`src/rtl/audio_pkg.sv`:
```
// -----------------------------------------------------------------------------
// audio_pkg
// Shared constants and types for the mixer's I2S transmit path.
//   SAMPLE_W   : width of one audio sample (two's complement)
//   SLOT_BITS  : bclk periods per I2S channel slot
//   FRAME_BITS : bclk periods per stereo frame (left + right slot)
//   I2S_OFFSET : data starts one bclk after the lrclk transition
// -----------------------------------------------------------------------------
package audio_pkg;

  localparam int SAMPLE_W   = 24;
  localparam int SLOT_BITS  = 32;
  localparam int FRAME_BITS = 64;
  localparam int I2S_OFFSET = 1;

  typedef logic signed [SAMPLE_W-1:0] sample_t;

endpackage : audio_pkg

```
`src/rtl/i2s_sample_tx_fifo.sv`:
```
// -----------------------------------------------------------------------------
// sample_fifo
// Small synchronous FIFO holding samples waiting for their I2S frame.
// Full and empty are registered and computed from the next-state count.
// A push while full is only taken when a pop happens in the same cycle.
//   clk, reset : system clock, synchronous active-high reset
//   push_i     : write din_i this cycle
//   pop_i      : consume the head entry this cycle (ignored when empty)
//   din_i      : data to write
//   dout_o     : head entry (valid when empty_o is low)
//   full_o     : FIFO holds DEPTH entries
//   empty_o    : FIFO holds no entries
//   count_o    : number of stored entries
// -----------------------------------------------------------------------------
module sample_fifo #(
  parameter int W     = 24,
  parameter int DEPTH = 4
) (
  input  logic                     clk,
  input  logic                     reset,
  input  logic                     push_i,
  input  logic                     pop_i,
  input  logic [W-1:0]             din_i,
  output logic [W-1:0]             dout_o,
  output logic                     full_o,
  output logic                     empty_o,
  output logic [$clog2(DEPTH):0]   count_o
);
  import audio_pkg::*;

  localparam int PTR_W = $clog2(DEPTH);
  localparam int CNT_W = PTR_W + 1;

  logic [W-1:0]     mem_q [DEPTH];
  logic [PTR_W-1:0] wr_ptr_q, wr_ptr_d;
  logic [PTR_W-1:0] rd_ptr_q, rd_ptr_d;
  logic [CNT_W-1:0] count_q, count_d;
  logic             full_q, full_d;
  logic             empty_q, empty_d;
  logic             wr_en_s;
  logic             rd_en_s;

  // Next-state pointers, count and flags; power-of-two depth lets pointers wrap naturally
  always_comb begin
    wr_en_s  = push_i && (!full_q || pop_i);
    rd_en_s  = pop_i && !empty_q;
    wr_ptr_d = wr_en_s ? (wr_ptr_q + PTR_W'(1)) : wr_ptr_q;
    rd_ptr_d = rd_en_s ? (rd_ptr_q + PTR_W'(1)) : rd_ptr_q;
    count_d  = count_q + CNT_W'(wr_en_s) - CNT_W'(rd_en_s);
    full_d   = (count_d == CNT_W'(DEPTH));
    empty_d  = (count_d == CNT_W'(0));
  end

  // Pointer, count and flag registers
  always_ff @(posedge clk) begin
    if (reset) begin
      wr_ptr_q <= '0;
      rd_ptr_q <= '0;
      count_q  <= '0;
      full_q   <= 1'b0;
      empty_q  <= 1'b1;
    end else begin
      wr_ptr_q <= wr_ptr_d;
      rd_ptr_q <= rd_ptr_d;
      count_q  <= count_d;
      full_q   <= full_d;
      empty_q  <= empty_d;
    end
  end

  // Storage array; contents need no reset because count gates every read
  always_ff @(posedge clk) begin
    if (wr_en_s) begin
      mem_q[wr_ptr_q] <= din_i;
    end
  end

  assign dout_o  = mem_q[rd_ptr_q];
  assign full_o  = full_q;
  assign empty_o = empty_q;
  assign count_o = count_q;

endmodule : sample_fifo

```
`src/rtl/i2s_sample_tx.sv`:
```
// -----------------------------------------------------------------------------
// i2s_sample_tx
// Serialises the mixer's mono sample stream as I2S stereo frames; each sample
// is sent in both the left and right slot, MSB first, one bclk after lrclk.
//   clk, reset : system clock, synchronous active-high reset
//   in_data    : signed sample, taken when in_valid is high and room exists
//   in_valid   : one sample per asserted cycle
//   in_ready   : FIFO not full (registered)
//   on         : 1 = transmit, 0 = mute (FIFO keeps draining)
//   bclk       : bit clock, period 2*BCLK_DIV clk
//   lrclk      : word select, 0 = left slot, 1 = right slot
//   sdata      : serial data, changes on bclk falling edges
//   underflow  : one-cycle pulse when a frame starts with no sample queued
//   overflow   : one-cycle pulse when an incoming sample is dropped
// -----------------------------------------------------------------------------
module i2s_sample_tx #(
  parameter int SAMPLE_W   = 24,
  parameter int BCLK_DIV   = 4,
  parameter int FIFO_DEPTH = 4
) (
  input  logic                       clk,
  input  logic                       reset,
  input  logic signed [SAMPLE_W-1:0] in_data,
  input  logic                       in_valid,
  output logic                       in_ready,
  input  logic                       on,
  output logic                       bclk,
  output logic                       lrclk,
  output logic                       sdata,
  output logic                       underflow,
  output logic                       overflow
);
  import audio_pkg::*;

  localparam int DIV_W = $clog2(BCLK_DIV);
  localparam int BIT_W = $clog2(FRAME_BITS);
  localparam int POS_W = $clog2(SLOT_BITS);
  localparam int IDX_W = $clog2(SAMPLE_W);
  localparam int CNT_W = $clog2(FIFO_DEPTH) + 1;

  logic [DIV_W-1:0]    div_cnt_q, div_cnt_d;
  logic                bclk_q, bclk_d;
  logic [BIT_W-1:0]    bit_cnt_q, bit_cnt_d;
  logic                lrclk_q, lrclk_d;
  logic                sdata_q, sdata_d;
  logic [SAMPLE_W-1:0] shadow_q, shadow_d;
  logic                underflow_q, underflow_d;
  logic                overflow_q, overflow_d;
  logic                in_ready_q, in_ready_d;

  logic                div_tc_s;
  logic                fall_s;
  logic                wrap_s;
  logic                push_s;
  logic                pop_s;
  logic [BIT_W-1:0]    bit_next_s;
  logic [POS_W-1:0]    pos_s;
  logic [IDX_W-1:0]    idx_s;
  logic                slot_bit_s;
  logic [CNT_W-1:0]    count_next_s;
  logic [SAMPLE_W-1:0] fifo_dout_s;
  logic                fifo_full_s;
  logic                fifo_empty_s;
  logic [CNT_W-1:0]    fifo_count_s;

  sample_fifo #(
    .W     (SAMPLE_W),
    .DEPTH (FIFO_DEPTH)
  ) u_fifo (
    .clk     (clk),
    .reset   (reset),
    .push_i  (push_s),
    .pop_i   (pop_s),
    .din_i   (in_data),
    .dout_o  (fifo_dout_s),
    .full_o  (fifo_full_s),
    .empty_o (fifo_empty_s),
    .count_o (fifo_count_s)
  );

  // Divider, frame sequencing, FIFO handshakes and serial bit selection
  always_comb begin
    div_tc_s   = (div_cnt_q == DIV_W'(BCLK_DIV - 1));
    fall_s     = div_tc_s && bclk_q;
    bit_next_s = bit_cnt_q + BIT_W'(1);
    // The frame boundary is the fall event that takes bit_cnt from its last value back to 0
    wrap_s     = fall_s && (bit_cnt_q == BIT_W'(FRAME_BITS - 1));
    pop_s      = wrap_s && !fifo_empty_s;
    // A full FIFO still takes a sample when the head leaves in the same cycle
    push_s     = in_valid && (!fifo_full_s || pop_s);

    // Slot position p of the bit going out next: p=0 is the delay bit, then MSB..LSB, then padding
    pos_s      = bit_next_s[POS_W-1:0];
    idx_s      = '0;
    slot_bit_s = 1'b0;
    if ((int'(pos_s) >= I2S_OFFSET) && (int'(pos_s) < (I2S_OFFSET + SAMPLE_W))) begin
      idx_s      = IDX_W'(SAMPLE_W + I2S_OFFSET - 1 - int'(pos_s));
      slot_bit_s = shadow_q[idx_s];
    end else begin
      slot_bit_s = 1'b0;
    end

    div_cnt_d = div_tc_s ? '0 : (div_cnt_q + DIV_W'(1));
    bclk_d    = div_tc_s ? ~bclk_q : bclk_q;

    if (fall_s) begin
      bit_cnt_d = bit_next_s;
      lrclk_d   = bit_next_s[BIT_W-1];
      sdata_d   = slot_bit_s;
    end else begin
      bit_cnt_d = bit_cnt_q;
      lrclk_d   = lrclk_q;
      sdata_d   = sdata_q;
    end

    // Shadow is reloaded only at the frame boundary so both slots carry the same value
    if (wrap_s) begin
      if (pop_s && on) begin
        shadow_d = fifo_dout_s;
      end else begin
        shadow_d = '0;
      end
    end else begin
      shadow_d = shadow_q;
    end

    underflow_d  = wrap_s && fifo_empty_s;
    overflow_d   = in_valid && fifo_full_s && !pop_s;
    count_next_s = fifo_count_s + CNT_W'(push_s) - CNT_W'(pop_s);
    in_ready_d   = (count_next_s != CNT_W'(FIFO_DEPTH));
  end

  // Output and state registers
  always_ff @(posedge clk) begin
    if (reset) begin
      div_cnt_q   <= '0;
      bclk_q      <= 1'b0;
      bit_cnt_q   <= BIT_W'(FRAME_BITS - 1);
      lrclk_q     <= 1'b0;
      sdata_q     <= 1'b0;
      shadow_q    <= '0;
      underflow_q <= 1'b0;
      overflow_q  <= 1'b0;
      in_ready_q  <= 1'b1;
    end else begin
      div_cnt_q   <= div_cnt_d;
      bclk_q      <= bclk_d;
      bit_cnt_q   <= bit_cnt_d;
      lrclk_q     <= lrclk_d;
      sdata_q     <= sdata_d;
      shadow_q    <= shadow_d;
      underflow_q <= underflow_d;
      overflow_q  <= overflow_d;
      in_ready_q  <= in_ready_d;
    end
  end

  assign bclk      = bclk_q;
  assign lrclk     = lrclk_q;
  assign sdata     = sdata_q;
  assign underflow = underflow_q;
  assign overflow  = overflow_q;
  assign in_ready  = in_ready_q;

endmodule : i2s_sample_tx

```
`config.mk`:
```
export PLATFORM = ihp-sg13g2
export DESIGN_NAME = i2s_sample_tx
export DESIGN_NICKNAME = d
export VERILOG_FILES = /design/src/rtl/audio_pkg.sv /design/src/rtl/i2s_sample_tx_fifo.sv /design/src/rtl/i2s_sample_tx.sv
export SDC_FILE = /design/constraint.sdc
export NUM_CORES = 1
export LEC_CHECK = 0
export BUFFER_PORTS_ARGS = -buffer_cell sg13g2_buf_4
export CAP_MARGIN = 5
export CORE_UTILIZATION = 30
export CTS_CLUSTER_SIZE = 7
export DETAILED_ROUTE_END_ITERATION = 8
export SLEW_MARGIN = 30
export SYNTH_ARGS = -nofsm -noshare
export SYNTH_HDL_FRONTEND = slang
export SYNTH_SLANG_ARGS = --single-unit
```
`constraint.sdc`:
```
create_clock -name clk -period 4.5 [get_ports clk]
set_input_delay 0.675 -clock clk [delete_from_list [all_inputs] [get_ports clk]]
set_output_delay 0.675 -clock clk [all_outputs]
set_load 0.005 [all_outputs]
```
==> impl_metrics.ini, run 1 <==
[status]
status = finished, violations left
violations = max-fanout violations

[cts]
clock_latency_ns = 0.37
postCtsSetupBuffers = 0
cts_buffer_depth = 3
cts-root-buf = buf_8
htree_levels = 5
postCtsHoldBufs = 0
cts_sinks = 145
cts_buffers = 49
cts.repair.resized = 0
tritoncts = built
cts.reportedPaths.clkPinSlew_ns = 0.03

[sta]
finalHoldViolCount = 0
worstMarginPinSlew_ns = 0.419
final-setup-viol-count = 0
final_max_slew_viol_count = 0
skew_ns = 0.0155
relSlewSlack = 0.833
fin_crit_ns = 2.32
max_freq_mhz = 431
fanout_violations = 1
setup_tns_ns = 0
period_share = 0.515
rsz0062_at_grt = no

[worst_setup_path]
worst_r2r_startpoint = bit_cnt_q[0]
required_ns = 4.74
path_class = reg -> reg
start_kind = flop
cp_data_arrival_time_ns = 2.56
startpoint = bit_cnt_q[0]
crit_path_end_kind = flop
path_max_fanout = 8

[synthesis]
netlist_top_cells_area = dfrbpq_1 (58%), mux2_1 (15%), mux4_1 (9.3%), nand2_1 (3.6%), a21oi_1 (2.1%)
synth_seq_area_share = 0.578
yosysTopAreaCellShare = 0.578
synth_top_flop_cell = dfrbpq_1
yosysTopAreaCell = dfrbpq_1
synthDistinctLibCells = 31
ys_ff_latch = 145
postSynthCellCount = 502
synth_area_um2 = 12300
syn_area_per_cell_um2 = 24.5
ys_top_cells_by_count = dfrbpq_1 (145), mux2_1 (101), nand2_1 (61)
ys_warn_count = 1
yosysMostFrequentCell = dfrbpq_1

[floorplan]
num_io_pins = 34
dieWidth_um = 237
die_y_um = 237
die-area_um2 = 56300
rows = 53
tap_cells = 0
start_util = 0.304
core_area_um2 = 40400

[grt]
grt_first_pass_wirelength_mm = 29.5
globalRouteTotalUtil = 0.0457
antenna_found_initial = 0
grt_max_degree = 17
overflow = 0
grt_pass1_vias = 4486

[route]
postRouteWirelength_mm = 18.8
avgViaCountPerCell = 5.52
drc_errors = 0
drtIter0Drc = 145
vias = 4083
drt_pass1_iterations = 4
post_drt_wl_per_cell_um = 25.4
antenna_left = 0

[hold_path]
hold_class = reg -> reg
hold_path.startpoint = shadow_q[23]

[cells_and_area]
syn2layout_area_growth_pct = 22.9
n_antenna_cell = 0
final_area_um2 = 15100
final_layout_size_suffix_gt1_frac = 0.114
final_nets = 755

[power]
vdd_drop_max_uv = 5570
power.density_nw_per_um2 = 268
p_leak_uw = 1.68
finalPower_uw = 4040

[placed_design]
globalplace.congestion = 0.462
place_area_um2 = 13500
portBuffers = 33
dp_hpwl_mm = 13.6

[run]
max-cap-violations = 0
[layout make-up]
cell class                      count  area [um2]
Fill cell                        2461       25300
Clock buffer                       49        1500
Tie cell                          145        1050
Inverter                           10        54.4
Clock inverter                     15        81.6
Timing Repair Buffer               71         755
Sequential cell                   145        7100
Multi-Input combinational cell    305        4540
[cell families after synthesis]
| group | synth area share |
|---|---|
| other cells | 0.000591 |
| flops | 0.578 |
| xor+xnor | 0.0106 |
| compound gates | 0.0347 |
| simple gates | 0.0823 |
| mux | 0.242 |
| buf+inv | 0.0511 |
[metal layers]
layer,GRT usage,vias to the layer above,wire length (um)
Metal5,0,-,7
Metal4,0,2,148
Metal3,0.0765,27,8640
Metal2,0.109,1803,9990
Metal1,-,2251,-
[final timing paths]
path	slack [ns]	end	cells after the start
max	2.18	u_fifo.mem_q[1][11]	7
min	0.29	shadow_q[23]	2
max reg2reg	2.18	u_fifo.mem_q[1][11]	7
min reg2reg	0.29	shadow_q[23]	2
[critical path, cell delays in order, from the launching register on]
cell and delay [ns]:
dfrbpq_1 0.28, and4_1 0.24, and4_1 0.25, o21ai_1 0.23, nor2b_1 0.39, buf_1 0.31
buf_1 0.28, mux2_1 0.21
[cells in the final DEF, fill, tap and decap left out, types with 2 or more instances in the layout]
cell,instances
buf_8,33
nand2b_1,5
inv_1,25
nor2b_1,5
xor2_1,3
nand2_1,61
nand3_1,4
nor3_2,2
xnor2_1,6
dfrbpq_1,145
o21ai_1,8
buf_16,16
a22oi_1,2
mux4_1,30
nor4_1,2
a21o_1,5
nand4_1,4
and4_1,4
buf_4,33
buf_1,38
a21oi_1,28
mux2_1,101
nor2_1,17
nor3_1,13
tiehi,145
[sequential cells by signal, indices dropped and copies added (netlist names), named ones only]
signal	count
lrclk	1
u_fifo.mem_q	96
shadow_q	24
in_ready	1
u_fifo.rd_ptr_q	2
bclk	1
bit_cnt_q	6
underflow	1
div_cnt_q	2
u_fifo.count_o	3
u_fifo.empty_o	1
u_fifo.wr_ptr_q	2
overflow	1
u_fifo.full_o	1
sdata	1
[metrics by stage]
stage	utilization	worst slack, ns	std cells	hold WS (ns)
finish	0.374	2.18	740	0.292
detailed placement	0.334	2.16	676	0.287
global route	0.374	1.96	740	0.311
floorplan	-	3.01	646	0.273
global placement	0.334	2.25	676	0.283
CTS	0.374	2.12	740	0.294
[power by group]
group / total (uW) / internal, uW / switching, uW
clock: 1520 / 1060 / 458
combinational: 299 / 201 / 97.5
sequential: 2220 / 2120 / 97.0
Note: power is estimated with default switching activity, not from simulation.
==> inputs of run 2 (changes only) <==
==> constraint.sdc (replaced) <==
create_clock -name clk -period 2.1 [get_ports clk]
set_input_delay 0.315 -clock clk [delete_from_list [all_inputs] [get_ports clk]]
set_output_delay 0.315 -clock clk [all_outputs]
set_load 0.005 [all_outputs]
==> run 2 against run 1 <==
Effect of this change: the flow still finishes with violations (max-fanout violations); hold slack got worse by 0.19 ns; non-clock buffer count increased by 7; via count increased by 1.1%; global-route usage increased by 0.19 points; count of clock-buffer cells in the layout unchanged; maximum frequency increased by 28%; largest power group unchanged.
==> impl_metrics.ini, run 2 (same netlist as run 1, synthesis figures left out) <==
[status]
status = finished, violations left
violations = max-fanout violations

[cts]
cts.reportedPaths.clkPinSlew_ns = 0.03
postCtsHoldBufs = 0
tritoncts = built
postCtsSetupBuffers = 0
cts-root-buf = buf_8
cts_buffers = 49
clock_latency_ns = 0.39
htree_levels = 5
cts.repair.resized = 0
cts_sinks = 145
cts_buffer_depth = 3

[floorplan]
die-area_um2 = 56300
rows = 53
start_util = 0.304
core_area_um2 = 40400
dieWidth_um = 237
die_y_um = 237
num_io_pins = 34
tap_cells = 0

[power]
p_leak_uw = 1.68
vdd_drop_max_uv = 7460
power.density_nw_per_um2 = 572

[worst_setup_path]
path_max_fanout = 8
worstSetupEndpoint = u_fifo.mem_q[1][8]
start_kind = flop
path_cells = and4_1 > and4_1 > o21ai_1 > nor2b_1 > buf_1 > buf_2 > mux2_1
cpMostUsedCell = and4_1
r2r_slack_ns = 0.29
cp_slowest_cell = dfrbpq_1
crit_path_end_kind = flop
r2r_cells = 7
cp_data_arrival_time_ns = 2.07
crit-reg2reg-capture = u_fifo.mem_q[1][8]
startpoint = bit_cnt_q[0]
worst_r2r_startpoint = bit_cnt_q[0]
required_ns = 2.36
critPathMaxStageDelay_ns = 0.26
path_class = reg -> reg

[sta]
rsz0062_at_grt = no
final_max_slew_viol_count = 0
fanout_violations = 1
fin_crit_ns = 1.81
relSlewSlack = 0.825
finalHoldViolCount = 0
skew_ns = 0.0251
setup_tns_ns = 0
period_share = 0.863
worstMarginPinSlew_ns = 0.439
final-setup-viol-count = 0
max_freq_mhz = 552

[cells_and_area]
final_nets = 762
regMostFlops = u_fifo.mem_q
largest_reg_flops = 96
syn2layout_area_growth_pct = 23.6
regArea_um2 = 7100
fillers = 2466
fin_util = 0.376
final_layout_size_suffix_gt1_frac = 0.123
n_antenna_cell = 0
layout_common_cells = dfrbpq_1 (145), tiehi (145), mux2_1 (101)
top_regs = u_fifo.mem_q: 96 flops, shadow_q: 24 flops, bit_cnt_q: 6 flops
multi_input_area_um2 = 4540
final_area_um2 = 15200

[placed_design]
place_area_um2 = 13600
dp_hpwl_mm = 13.9
portBuffers = 33
globalplace.congestion = 0.458

[route]
post_drt_wl_per_cell_um = 25.6
antenna_left = 0
drt_pass1_iterations = 4
drtIter0Drc = 164
drc_errors = 0
postRouteWirelength_mm = 19.1
avgViaCountPerCell = 5.53
vias = 4128

[run]
max-cap-violations = 0

[grt]
grt_max_degree = 17
globalRouteTotalUtil = 0.0476
antenna_found_initial = 0
overflow = 0
grt_pass1_vias = 4596
grt_first_pass_wirelength_mm = 30.8

[hold_path]
hold_class = in -> reg
[run 2: report_power, final]
group | internal [uW] | total (uW) | switching (uW)
clock network | 2280 | 3280 | 997
logic | 434 | 642 | 207
registers | 4550 | 4760 | 215
[run 2: layout make-up]
| class | count | share of cell area |
|---|---|---|
| repair buffers | 78 | 0.0553 |
| clock inverters | 15 | 0.00538 |
| clock buffers | 49 | 0.0991 |
| tie cells | 145 | 0.0693 |
| multi-input cells | 305 | 0.299 |
| inverters | 10 | 0.00359 |
| flip-flops and latches | 145 | 0.468 |
[run 2: through the flow]
step | setup WS, ns | total power (uW) | hold slack, ns | std cells
6_report | 0.287 | 8680 | 0.106 | 747
5_1_grt | 0.154 | 8980 | 0.0650 | 747
4_1_cts | 0.262 | 8730 | 0.0895 | 747
3_5_place_dp | 0.271 | 5440 | 0.285 | 683
3_3_place_gp | 0.325 | 5420 | 0.283 | 683
2_1_floorplan | 0.640 | 5260 | 0.273 | 646
[run 2: worst max-delay path: cells and delay by family (launching register included)]
kind                   cells  cell delay (ns)
and+or+nand+nor            3             0.57
buffers and inverters      2             0.45
DFF                        1             0.26
AOI/OAI and AO/OA          1             0.24
muxes                      1             0.19
[run 2: layer usage]
layer | vias to the layer above | routed length (um) | track usage
Metal1 | 2262 | - | -
Metal2 | 1848 | 10300 | 0.114
Metal5 | - | 0 | 0
Metal4 | 0 | 100 | 0
Metal3 | 18 | 8700 | 0.0795
[run 2: worst min-delay path by stage]
stage	to	startpoint	cells past startpoint
2_1_floorplan	shadow_q[11]	shadow_q[11]	2
3_3_place_gp	shadow_q[16]	shadow_q[16]	2
3_5_place_dp	shadow_q[23]	shadow_q[23]	2
4_1_cts	underflow	reset	2
5_1_grt	u_fifo.mem_q[0][20]	in_data[20]	2
6_report	underflow	reset	2
==> inputs of run 3 (changes only) <==
==> constraint.sdc (replaced) <==
create_clock -name clk -period 2.15 [get_ports clk]
set_input_delay 0.3225 -clock clk [delete_from_list [all_inputs] [get_ports clk]]
set_output_delay 0.3225 -clock clk [all_outputs]
set_load 0.005 [all_outputs]
==> run 3 against run 2 <==
Effect of this change: the run still ends with max-fanout violations unresolved; clock skew down 0.020 ns; global-route usage about the same; count of clock-buffer cells in the layout unchanged; via count about the same; sequential share of layout area grew 0.11 points; final cell count decreased by 0.13%; critical endpoint is now u_fifo.mem_q[0][7]; largest cell class unchanged.
==> impl_metrics.ini, run 3 (same netlist as run 1, synthesis figures left out) <==
[cts]
cts_sinks = 145
htree_levels = 5
tritoncts = built
clock_latency_ns = 0.37
cts.repair.resized = 0
cts.reportedPaths.clkPinSlew_ns = 0.03
cts-root-buf = buf_8
cts_buffers = 49
cts_buffer_depth = 3
postCtsHoldBufs = 0
postCtsSetupBuffers = 0

[worst_setup_path]
start_kind = flop
r2r_slack_ns = 0.29
worst_r2r_startpoint = bit_cnt_q[0]
crit_path_end_kind = flop
required_ns = 2.40
path_max_fanout = 7
cp_data_arrival_time_ns = 2.11
crit-reg2reg-capture = u_fifo.mem_q[0][7]
r2r_cells = 6
path_class = reg -> reg

[cells_and_area]
fin_util = 0.375
largest_reg_flops = 96
fin_cells = 746
regMostFlops = u_fifo.mem_q
final_nets = 761
syn2layout_area_growth_pct = 23.3
final_layout_size_suffix_gt1_frac = 0.117
layout_common_cells = dfrbpq_1 (145), tiehi (145), mux2_1 (101)
top_regs = u_fifo.mem_q: 96 flops, shadow_q: 24 flops, bit_cnt_q: 6 flops
n_antenna_cell = 0

[route]
antenna_left = 0
drt_pass1_iterations = 4
drc_errors = 0
wl_metal4_um = 103
post_drt_wl_per_cell_um = 25.4
drtIter0Drc = 155
postRouteWirelength_mm = 19.0
avgViaCountPerCell = 5.53
vias = 4124
wl_metal2_mm = 10.2
dr_wl_metal3_mm = 8.64

[grt]
grt_pass1_vias = 4644
grt_first_pass_wirelength_mm = 30.6
grt_max_degree = 17
overflow = 0
antenna_found_initial = 0
globalRouteTotalUtil = 0.0473

[power]
p_leak_uw = 1.68
vdd_drop_max_uv = 7370
power.density_nw_per_um2 = 559
p_clk_frac = 0.377
p_seq_frac = 0.549
swShare = 0.162
comb_power_share = 0.074
p_switching_uw = 1370
intPower_uw = 7090

[sta]
holdWs_ns = 0.100
worstMarginPinSlew_ns = 0.417
relSlewSlack = 0.834
fin_crit_ns = 1.86
period_share = 0.864
fanout_violations = 1
setup_tns_ns = 0
final-setup-viol-count = 0
final_max_slew_viol_count = 0
finalHoldViolCount = 0
rsz0062_at_grt = no
max_freq_mhz = 539
skew_ns = 0.00532

[placed_design]
portBuffers = 33
dp_hpwl_mm = 13.8
place_inst = 682
globalplace.congestion = 0.462

[floorplan]
num_io_pins = 34
tap_cells = 0
dieWidth_um = 237
die_y_um = 237
core_area_um2 = 40400
die-area_um2 = 56300
start_util = 0.304
rows = 53

[run]
max-cap-violations = 0

[status]
violations = max-fanout violations
status = finished, violations left

[hold_path]
hold_end = div_cnt_q[0]
hold_path.startpoint = reset
hold_class = in -> reg
holdPathStages = 2
run 3: how the worst max path moves through the flow:
stage / from / endpoint / slack (ns)
floorplan: bit_cnt_q[2] / u_fifo.mem_q[1][10] / 0.69
global placement: bit_cnt_q[0] / u_fifo.mem_q[0][13] / 0.27
detailed placement: bit_cnt_q[0] / u_fifo.mem_q[0][13] / 0.27
CTS: bit_cnt_q[0] / u_fifo.mem_q[0][13] / 0.25
global route: bit_cnt_q[0] / u_fifo.mem_q[0][8] / 0.09
finish: bit_cnt_q[0] / u_fifo.mem_q[0][7] / 0.29
run 3: final cells by class:
type / count / area [um2]
Fill cell: 2444 / 25200
Tie cell: 145 / 1050
Inverter: 10 / 54.4
Multi-Input combinational cell: 305 / 4540
Timing Repair Buffer: 77 / 804
Sequential cell: 145 / 7100
Clock buffer: 49 / 1500
Clock inverter: 15 / 81.6
run 3: routing by layer:
metal   track usage  part of all wire
Metal2        0.115              0.54
Metal5            0                 0
Metal3       0.0779              0.46
Metal4            0            0.0054
run 3: power by group through the flow:
stage,logic [uW],clock network (uW),registers [uW]
after global routing,686,3370,4700
after CTS,627,3230,4660
after detailed placement,621,0,4680
after global placement,609,0,4680
final,623,3190,4650
after floorplan,541,0,4590
run 3: critical path, cell delays in order, from the launching register on:
cell and delay, ns:
dfrbpq_1 0.25, and4_1 0.22, and4_1 0.20, o21ai_1 0.22
nand3b_1 0.38, buf_1 0.28, mux2_1 0.18
run 3: stage by stage:
stage,total power [uW],setup slack [ns],cell area [um2]
after floorplan,5130,0.690,13300
after global placement,5290,0.273,13600
after detailed placement,5300,0.271,13600
after CTS,8510,0.254,15100
after global routing,8760,0.0909,15100
final,8460,0.293,15100
